`src/rtl/stream_packer_n.sv`:
```
// Packs SIZE consecutive WIDTH-bit beats into one SIZE*WIDTH word, first beat in slot 0.
// Word is valid the cycle after its completing beat; under backpressure only the completing beat stalls.
module stream_packer_n #(
    parameter int SIZE  = 8,
    parameter int WIDTH = 32
) (
    input  logic                  iCLK,
    input  logic                  iRST,
    input  logic                  iValid_AM,
    output logic                  oReady_AM,
    input  logic [WIDTH-1:0]      iData_AM,
    output logic                  oValid_BM,
    input  logic                  iReady_BM,
    output logic [SIZE*WIDTH-1:0] oData_BM
);
    localparam int CW = (SIZE > 1) ? $clog2(SIZE) : 1;
    localparam logic [CW-1:0] LAST = CW'(SIZE - 1);

    logic [CW-1:0]         cnt;
    logic [SIZE*WIDTH-1:0] acc;
    logic [SIZE*WIDTH-1:0] wordNext;
    logic                  lastSlot;
    logic                  inXfer;
    logic                  outXfer;
    logic                  complete;

    assign lastSlot  = (cnt == LAST);
    // Partial beats always land in acc; only the completing beat needs the output register free.
    assign oReady_AM = !lastSlot || !oValid_BM || iReady_BM;
    assign inXfer    = iValid_AM && oReady_AM;
    assign outXfer   = oValid_BM && iReady_BM;
    assign complete  = inXfer && lastSlot;

    always_comb begin
        wordNext = acc;
        wordNext[(SIZE-1)*WIDTH +: WIDTH] = iData_AM;
    end

    always_ff @(posedge iCLK or negedge iRST) begin
        if (!iRST) begin
            cnt <= '0;
            acc <= '0;
        end else if (inXfer) begin
            if (lastSlot) begin
                cnt <= '0;
            end else begin
                cnt <= cnt + CW'(1);
            end
            for (int k = 0; k < SIZE - 1; k++) begin
                if (!lastSlot && cnt == CW'(k)) begin
                    acc[k*WIDTH +: WIDTH] <= iData_AM;
                end
            end
        end
    end

    // A completing beat in the same cycle as an output transfer refills without a bubble.
    always_ff @(posedge iCLK or negedge iRST) begin
        if (!iRST) begin
            oValid_BM <= 1'b0;
            oData_BM  <= '0;
        end else if (complete) begin
            oValid_BM <= 1'b1;
            oData_BM  <= wordNext;
        end else if (outXfer) begin
            oValid_BM <= 1'b0;
        end
    end
endmodule

```
`config.mk`:
```
export PLATFORM = ihp-sg13g2
export DESIGN_NAME = stream_packer_n
export DESIGN_NICKNAME = d
export VERILOG_FILES = /design/src/rtl/stream_packer_n.sv
export SDC_FILE = /design/constraint.sdc
export NUM_CORES = 1
export LEC_CHECK = 0
export BUFFER_PORTS_ARGS = -buffer_cell sg13g2_buf_2
export CAP_MARGIN = 25
export CORE_ASPECT_RATIO = 1.25
export CORE_MARGIN = 22
export CORE_UTILIZATION = 50
export CTS_BUF_LIST = sg13g2_buf_2
export DETAILED_ROUTE_END_ITERATION = 16
export PLACE_DENSITY = 0.8
export SETUP_SLACK_MARGIN = 0.1
export SLEW_MARGIN = 20
export SYNTH_ARGS = -nofsm -noshare
export SYNTH_HDL_FRONTEND = slang
export SYNTH_SLANG_ARGS = --single-unit
```
`constraint.sdc`:
```
create_clock -name iCLK -period 1.4 [get_ports iCLK]
set_input_delay 0.28 -clock iCLK [delete_from_list [all_inputs] [get_ports iCLK]]
set_output_delay 0.28 -clock iCLK [all_outputs]
set_load 0.02 [all_outputs]
```
==> results of run 1 <==
==> worst max-delay path by stage <==
| stage | from | endpoint | slack, ns | cells after the start |
|---|---|---|---|---|
| 2_1_floorplan | iValid_AM | oData_BM[100] | 0.31 | 7 |
| 3_3_place_gp | iValid_AM | oData_BM[241] | 0.09 | 7 |
| 3_5_place_dp | iValid_AM | oData_BM[141] | 0.05 | 7 |
| 4_1_cts | oValid_BM | oReady_AM | -0.09 | 4 |
| 5_1_grt | oValid_BM | oReady_AM | -0.24 | 4 |
| 6_report | oValid_BM | oReady_AM | -0.07 | 4 |
==> sequential cells by signal, summed over array words and instances (netlist names) <==
signal     flops
oData_BM     256
cnt            3
oValid_BM      1
acc          224
==> worst min-delay path, cell delays in order <==
cell and delay [ns]:
buf_2 0.06, nor2b_2 0.04, buf_2 0.07, nand3_1 0.05, buf_1 0.09, a21oi_1 0.05
==> kinds of logic after synthesis <==
group | after synthesis | synth area share, %
DFF | 484 | 68.4
AOI/OAI and AO/OA | 3 | 0.0786
buffers and inverters | 86 | 5.68
muxes | 480 | 25.1
and+or+nand+nor | 23 | 0.655
==> per-stage QoR <==
stage	cell area (um2)	total power (W)	instances	hold slack [ns]
after floorplan	34600	0.0377	1076	0.289
after global placement	37300	0.0420	1476	0.301
after detailed placement	37300	0.0424	1476	0.305
after CTS	39400	0.0475	1698	0.0250
after global routing	41300	0.0521	1726	0.0162
final	41300	0.0502	1726	0.118
==> synth_stat cells <==
cell      instances
buf_1            32
mux2_1          480
buf_4             6
nand2b_2          1
nand3_1           1
or2_1             1
a21oi_1           3
nand2_2           2
and2_1            3
nor3_2            1
nor2_1            4
buf_16           25
nor2_2            5
dfrbpq_1        484
buf_2             2
buf_8            21
nand2b_1          4
nor2b_1           1
==> power by group through the flow <==
stage	sequential, W	clock (W)	combinational [W]
after floorplan	0.0318	0	0.00587
after global placement	0.0308	0	0.0112
after detailed placement	0.0309	0	0.0115
after CTS	0.0306	0.00520	0.0116
after global routing	0.0319	0.00586	0.0144
final	0.0314	0.00526	0.0136
==> final cells by class <==
class	count	share of cell area [%]
multi-input cells	506	21.7
clock inverters	55	0.799
repair buffers	552	16.6
flip-flops and latches	484	58.1
clock buffers	129	2.83
==> timing repair <==
| action | CTS | global route |
|---|---|---|
| pin swaps | 1 | 1 |
| hold buffers | 33 | 1 |
| resized for setup | 11 | 285 |
| endpoints found under the setup margin | 1 | 304 |
| setup buffers | 5 | 27 |
| endpoints found under the hold margin | 251 | 1 |
==> metal layers <==
metal	track usage [%]	part of all wire, %	vias to the layer above
Metal5	0	0.033	-
Metal4	0	1.3	2
Metal3	14.4	44	107
Metal2	21.4	55	5091
Metal1	-	-	5382
==> flow_summary.ini, run 1 <==
[clock_network]
clk_pin_slew_ns = 0.07
clk_latency_ns = 0.56
cts_made_buffers = 119
cts_root_buffer = buf_2
clockBufferDepth = 3
cts_tree = built
htreeDepth = 4
cts.sink_count = 484

[power]
switchingPower_w = 0.0117
pwr-share-comb_pct = 27.1
power_density_nw_per_um2 = 1210
p_clk_share_pct = 10.5
pwr-share-seq_pct = 62.5
power_switching_share_pct = 23.3
peakVddDrop_uv = 16900
leakagePower_nw = 2080
power.internal_w = 0.0385

[worst_hold_path]
hold_depth = 6
hold_path.class = primary input to flop
hold_path_startpoint = iReady_BM
min_delay_worst_endpoint = cnt[0]

[worst_setup_path]
slowest_stage = dfrbpq_2
r2r_setup_slack_ns = 0.15
slowest_delay_ns = 0.20
worstRegToRegCells = 6
start_kind = flop
r2r_end = oData_BM[171]
critPathKind = flop to output port
worstPathMaxFanout = 2
cp_common_cell = buf_2
r2r_start = cnt[0]
critPathTopFamily = simple AND/OR/NAND/NOR gates
path_buf_inv = 2
cp.required_ns = 1.12
arrival_ns = 1.19
endpoint_kind = output port
crit_path_cell_trace = nor2b_2 -> buf_2 -> nand3_1 -> buf_2

[yosys]
syn_avg_cell_area_um2 = 32.2
ys_top_cells_by_area = dfrbpq_1, mux2_1, buf_16, buf_8, buf_1
synthCells = 1076
ys_seq_area_share_pct = 68.4
synth.top_cell.area_share_pct = 68.4
syn_area_um2 = 34600
ys_warn_count = 1
synth_cell_type_count = 18
ys_ff_latch = 484
synth_largest_area_cell = dfrbpq_1
syn_nets = 1112

[drt]
drc = 0
drt-pass1-iter-count = 4
via_per_inst = 6.13
metal3_length_mm = 29.6
vias = 10600
wl_metal4_um = 851
drt_iter0_markers = 438
antenna_left = 0
wl_per_cell_um = 39.1
wl_metal2_mm = 37.1
routed_wirelength_mm = 67.6

[timing]
final.period_utilization_pct = 105
setup_viol = 1
fmaxAchievable_mhz = 682
setup_ws_ns = -0.0663
fin_skew_ns = 0.0380
finalSetupTns_ns = -0.0663
relSlewSlack_pct = 89.6
hold_viol_final = 0
drv_fanout = 1
worst_slew_pin_slew_ns = 0.261
finalMaxSlewViolations = 0
period_needed_ns = 1.47
rsz0062_at_grt = true

[floorplan]
taps = 0
die_width_um = 279
fp.dieH_um = 338
core-area_um2 = 68500
io_pins = 294
die_area_um2 = 94500
start_util_pct = 50.6
row_count = 77

[global_routing]
antenna_found_initial = 1
grt_pass1_wl_mm = 93.4
track_usage_pct = 8.75
grt_max_degree = 17
gr-total-overflow = 0
grt_pass1_vias = 11700

[finish]
layout_common_cells = mux2_1, buf_2, dfrbpq_1
nets = 1699
seq_area_um2 = 24000
multiInputGateArea_um2 = 8970
layout-drive-gt1-share_pct = 40.6
n_fill_cell = 3028
post-route-util_pct = 60.4
final_common_cell = mux2_1
diodes = 0
area_delta_synth_final_pct = 19.3

[run]
cap_violations = 0

[placement]
port_buffers = 293
dp_slack_ns = 0.0487
place_congestion = 0.549
post-dp-hpwl_mm = 48.0

[status]
violations = fanout limit, setup timing
run_status = complete, but fails checks
(Power assumes the default switching activity.)
==> run 2: changes to the inputs <==
- ABC_AREA: default -> 1
- PLACE_DENSITY: 0.8 -> 0.79
==> run 2 against run 1 <==
Net effect: the run still ends with fanout limit, setup timing unresolved; synthesized area up 4.7%; flip-flop and latch count unchanged; clock skew down 0.0074 ns; register-to-register slack worse by 0.40 ns; final area up 22%; clock power up 5.3%; sequential share of layout area down 10 points; combinational power about the same; critical path depth up 14.
==> flow_summary.ini, run 2 <==
[worst_setup_path]
endpoint_kind = flop
path_buf_inv = 12
worstPathMaxFanout = 3
cp.required_ns = 1.88
r2r_setup_slack_ns = -0.25
slowest_delay_ns = 0.21
critPathKind = flop to flop
start_kind = flop
crit_path_cell_trace = nand2_2 -> nor2b_2 -> buf_8 -> buf_16 -> nand2_2 -> buf_1 -> buf_1 -> buf_1 -> buf_1 -> buf_1 -> buf_2 -> buf_2 -> buf_1 -> buf_2 -> buf_8 -> nand2_2 -> nand2_2 -> nand2_2
slowest_stage = dfrbpq_2
critPathTopFamily = buffers and inverters
cp_common_cell = buf_1
arrival_ns = 2.13

[timing]
fin_skew_ns = 0.0306
final.period_utilization_pct = 118
relSlewSlack_pct = 82.1
setup_viol = 251
finalSetupTns_ns = -19.90
fmaxAchievable_mhz = 608
hold_viol_final = 0
worst_slew_pin_slew_ns = 0.450
finalMaxSlewViolations = 0
period_needed_ns = 1.65
setup_ws_ns = -0.246
rsz0062_at_grt = true
drv_fanout = 1

[floorplan]
start_util_pct = 50.5
io_pins = 294
taps = 0
fp.dieH_um = 345
die_width_um = 285
die_area_um2 = 98300
core-area_um2 = 71800
row_count = 79

[finish]
largest-register = oData_BM
diodes = 0
layout-drive-gt1-share_pct = 46.0
layout_common_cells = nand2_2, nand2_1, buf_2
n_fill_cell = 2786
top_regs = oData_BM x256, acc x224, cnt x3
nets = 2770
final_common_cell = nand2_2
fin_cells = 2787
area_delta_synth_final_pct = 39.5
design_area_um2 = 50600
largest_reg_flops = 256

[yosys]
syn_avg_cell_area_um2 = 18.8
yosysMostFrequentCell = nand2_1
synthFlopType = dfrbpq_1
syn_nets = 1968
netlist_top_cells_count = nand2_1, dfrbpq_1, nand4_1
ys_ff_latch = 484
synth_largest_area_cell = dfrbpq_1
synth.top_cell.area_share_pct = 65.4
synth_cell_type_count = 16
ys_seq_area_share_pct = 65.4
ys_warn_count = 1
synthCells = 1932
syn_area_um2 = 36300
ys_top_cells_by_area = dfrbpq_1, nand2_1, nand4_1, o21ai_1, buf_8

[clock_network]
clk_latency_ns = 0.61
cts_made_buffers = 121
clk_pin_slew_ns = 0.07
htreeDepth = 4
clockBufferDepth = 3
cts.sink_count = 484
cts_root_buffer = buf_2
cts_tree = built

[global_routing]
antenna_found_initial = 0
track_usage_pct = 11.8
grt_pass1_vias = 16900
grt_max_degree = 17
gr-total-overflow = 0
grt_pass1_wl_mm = 132

[placement]
port_buffers = 293
dp_cells = 2459
place_congestion = 0.553
post-dp-hpwl_mm = 66.3
place_area_um2 = 40700

[power]
pwr-share-comb_pct = 27.8
leakagePower_nw = 1870
power_density_nw_per_um2 = 992
power.internal_w = 0.0365
switchingPower_w = 0.0137
power_switching_share_pct = 27.3
p_clk_share_pct = 11.0
peakVddDrop_uv = 16100
pwr-share-seq_pct = 61.2

[drt]
drc = 0
antenna_left = 0
wl_per_cell_um = 38.8
via_per_inst = 6.98
vias = 19500
routed_wirelength_mm = 108
drt_iter0_markers = 1674
drt-pass1-iter-count = 5

[worst_hold_path]
hold_path.class = primary input to flop

[run]
cap_violations = 0

[status]
violations = fanout limit, setup timing
run_status = complete, but fails checks
-- run 2: cell types whose count changed after synthesis, sizes merged, moves of 2 or more --
cell,before,now
a21oi,3,0
and2,3,0
buf,86,169
inv,0,35
mux2,480,0
nand2,2,748
nand2b,5,2
nand3,1,5
nand4,0,259
nor2,9,2
nor2b,1,3
o21ai,0,224
-- run 2: per-stage QoR --
step                      total power [W]  hold WS (ns)  utilization (%)  setup slack, ns
final                              0.0502         0.191             70.4           -0.246
after global routing               0.0519        0.0971             70.4           -0.320
after CTS                          0.0441        0.0384             61.2           -0.164
after detailed placement           0.0387         0.277             56.6           -0.138
after global placement             0.0382         0.274             56.6          -0.0381
after floorplan                    0.0339         0.268                -            0.410
-- run 2: kinds of logic after synthesis --
kind of cell | synth area share [%]
AOI/OAI and AO/OA | 5.61
buffers and inverters | 5.90
DFF | 65.4
and+or+nand+nor | 23.1
-- run 2: cell type report --
| cell class | instances | area (um2) | share of cell area [%] |
|---|---|---|---|
| Clock buffer | 129 | 1170 | 2.31 |
| Clock inverter | 47 | 272 | 0.538 |
| Inverter | 35 | 198 | 0.391 |
| Multi-Input combinational cell | 1244 | 12000 | 23.6 |
| Sequential cell | 484 | 24100 | 47.7 |
| Timing Repair Buffer | 848 | 12900 | 25.5 |
-- run 2: power groups by stage --
stage / Sequential, W / Clock [W] / Combinational (W)
global route: 0.0310 / 0.00599 / 0.0149
CTS: 0.0294 / 0.00515 / 0.00955
finish: 0.0307 / 0.00554 / 0.0139
global placement: 0.0295 / 0 / 0.00873
detailed placement: 0.0296 / 0 / 0.00911
floorplan: 0.0304 / 0 / 0.00341
-- run 2: timing repair --
action / CTS / global route
endpoints found under the hold margin: 33 / 1
hold buffers: 33 / 1
pin swaps: 2 / 5
setup buffers: 29 / 89
gates resized for setup: 158 / 921
endpoints found under the setup margin: 261 / 594
-- run 2: layer usage --
metal | vias up | global-route usage, % | routed length, um
Metal1 | 8561 | - | -
Metal2 | 9508 | 31.7 | 56500
Metal3 | 1372 | 16.1 | 38900
Metal4 | 16 | 1.43 | 12700
Metal5 | - | 0 | 90
-- run 2: worst paths after layout --
path	startpoint	end	cells after the start
max in group asynchronous	iRST	oData_BM[75]	6
hold / removal	iReady_BM	oData_BM[223]	5
setup reg to reg	cnt[1]	cnt[2]	18
hold reg to reg	oData_BM[45]	oData_BM[45]	2
setup / recovery	cnt[1]	cnt[2]	18
min in group asynchronous	iRST	acc[207]	3
-- run 2: worst register-to-register path: stages (launching register included) --
cell and delay [ns]:
dfrbpq_2 0.21, nand2_2 0.07, nor2b_2 0.10, buf_8 0.11, buf_16 0.06, nand2_2 0.07, buf_1 0.08, buf_1 0.08
buf_1 0.07, buf_1 0.06, buf_1 0.06, buf_2 0.08, buf_2 0.08, buf_1 0.07, buf_2 0.09, buf_8 0.08
nand2_2 0.06, nand2_2 0.07, nand2_2 0.03
==> run 3: changes to the inputs <==
- CORE_MARGIN: 22 -> 20
==> run 3 against run 2 <==
Net effect: the run still ends with fanout limit, setup timing unresolved; maximum frequency grew 7.7%; setup slack improved by 0.12 ns; core utilization decreased by 8.6 points; clock skew increased by 0.013 ns; wire length decreased by 16%; sequential share of layout area rose by 6.7 points; clock power is 4.2% lower; critical path depth decreased by 12.
==> flow_summary.ini, run 3 (synthesis results as in run 2) <==
[timing]
rsz0062_at_grt = true
holdWs_ns = 0.255
fmaxAchievable_mhz = 654
finalMaxSlewViolations = 0
final.period_utilization_pct = 109
worst_slew_pin_slew_ns = 0.453
hold_viol_final = 0
period_needed_ns = 1.53
fin_skew_ns = 0.0434
relSlewSlack_pct = 81.9
setup_ws_ns = -0.128
drv_fanout = 1
setup_viol = 16

[floorplan]
core-area_um2 = 70900
io_pins = 294
taps = 0
row_count = 78
fp.dieH_um = 341
start_util_pct = 51.1
die_area_um2 = 95800
die_width_um = 281

[worst_setup_path]
endpoint_kind = output port
critPathKind = flop to output port
worstRegToRegCells = 8
slowest_stage = dfrbpq_2
crit_path_cell_trace = nand2_2 -> nor2b_2 -> buf_8 -> buf_8 -> nand2_2 -> buf_8
cp_common_cell = buf_8
crit_cells = 6
crit_path_end = oReady_AM
r2r_start = cnt[1]
slowest_delay_ns = 0.21
cp-startpoint = cnt[1]
worstPathMaxFanout = 2
cp.required_ns = 1.12
r2r_end = oData_BM[190]
arrival_ns = 1.25
start_kind = flop
r2r_setup_slack_ns = -0.09
path_buf_inv = 3
critPathTopFamily = buffers and inverters

[clock_network]
clk_pin_slew_ns = 0.07
htreeDepth = 4
clockBufferDepth = 3
clk_latency_ns = 0.59
cts.sink_count = 484
cts_made_buffers = 124
cts_tree = built
cts_root_buffer = buf_2

[global_routing]
track_usage_pct = 11.8
grt_pass1_vias = 16900
gr-total-overflow = 0
antenna_found_initial = 0
grt_max_degree = 17
grt_pass1_wl_mm = 129

[finish]
nets = 2706
largest_reg_flops = 256
diodes = 0
layout_common_cells = nand2_1, buf_2, dfrbpq_1
top_regs = oData_BM x256, acc x224, cnt x3
fin_cells = 2723
area_delta_synth_final_pct = 20.9
layout-drive-gt1-share_pct = 24.0
largest-register = oData_BM
design_area_um2 = 43800
final_common_cell = nand2_1
n_fill_cell = 3407

[drt]
via_per_inst = 6.53
drt_iter0_markers = 1178
drc = 0
drt-pass1-iter-count = 5
vias = 17800
wl_metal2_mm = 49.5
wl_metal4_mm = 6.05
routed_wirelength_mm = 90.8
metal3_length_mm = 35.3
antenna_left = 0
wl_per_cell_um = 33.4

[placement]
place_area_um2 = 40700
post-dp-hpwl_mm = 65.7
port_buffers = 293
place_congestion = 0.565
dp_cells = 2482

[worst_hold_path]
hold_path.class = primary input to flop
hold_path_startpoint = iData_AM[25]

[status]
violations = fanout limit, setup timing
run_status = complete, but fails checks

[run]
cap_violations = 0

[power]
power_density_nw_per_um2 = 1020
leakagePower_nw = 2000
peakVddDrop_uv = 23100
==> run 3: how the worst min path moves through the flow <==
stage	endpoint	cells past startpoint
after floorplan	acc[127]	2
final	oData_BM[249]	4
after global placement	oData_BM[111]	2
after CTS	oData_BM[204]	1
after detailed placement	oData_BM[148]	2
after global routing	oData_BM[244]	4
==> run 3: worst min-delay path: stages <==
cell and delay (ns):
dlygate4sd3_1 0.36, buf_2 0.08, nand4_1 0.04, nand2_1 0.05
==> run 3: report_power, final <==
part,total (W),switching [W],internal (W)
Sequential,0.0297,0.00261,0.0271
Combinational,0.00989,0.00566,0.00424
Clock,0.00531,0.00339,0.00192
==> run 3: area by class of cell <==
type | instances | area (um2) | area share [%]
clock inverters | 50 | 287 | 0.654
multi-input cells | 1244 | 10400 | 23.8
inverters | 35 | 192 | 0.439
repair buffers | 781 | 7940 | 18.1
clock buffers | 129 | 1170 | 2.67
flip-flops and latches | 484 | 23800 | 54.4
==> run 3: layer usage <==
| metal | vias to the layer above | track usage [%] | share of wire [%] |
|---|---|---|---|
| Metal5 | - | 0 | 0.064 |
| Metal2 | 8612 | 31.7 | 54 |
| Metal3 | 723 | 16.2 | 39 |
| Metal1 | 8435 | - | - |
| Metal4 | 12 | 0.945 | 6.7 |
==> run 3: through the flow <==
stage	power (W)	setup TNS, ns	util, %	setup WS (ns)
6_report	0.0449	-0.540	61.8	-0.128
5_1_grt	0.0467	-3.39	61.8	-0.275
4_1_cts	0.0437	-0.145	60.3	-0.139
3_5_place_dp	0.0387	-19.90	57.4	-0.163
3_3_place_gp	0.0381	-14.85	57.3	-0.121
2_1_floorplan	0.0339	0	-	0.410
==> run 3: timing repair <==
item                                   CTS  global route
resized for setup                       16           159
setup endpoints to repair              258           395
endpoints found under the hold margin   34             5
hold buffers                            32             3
setup buffers                            8            19
pin swaps                                3             4
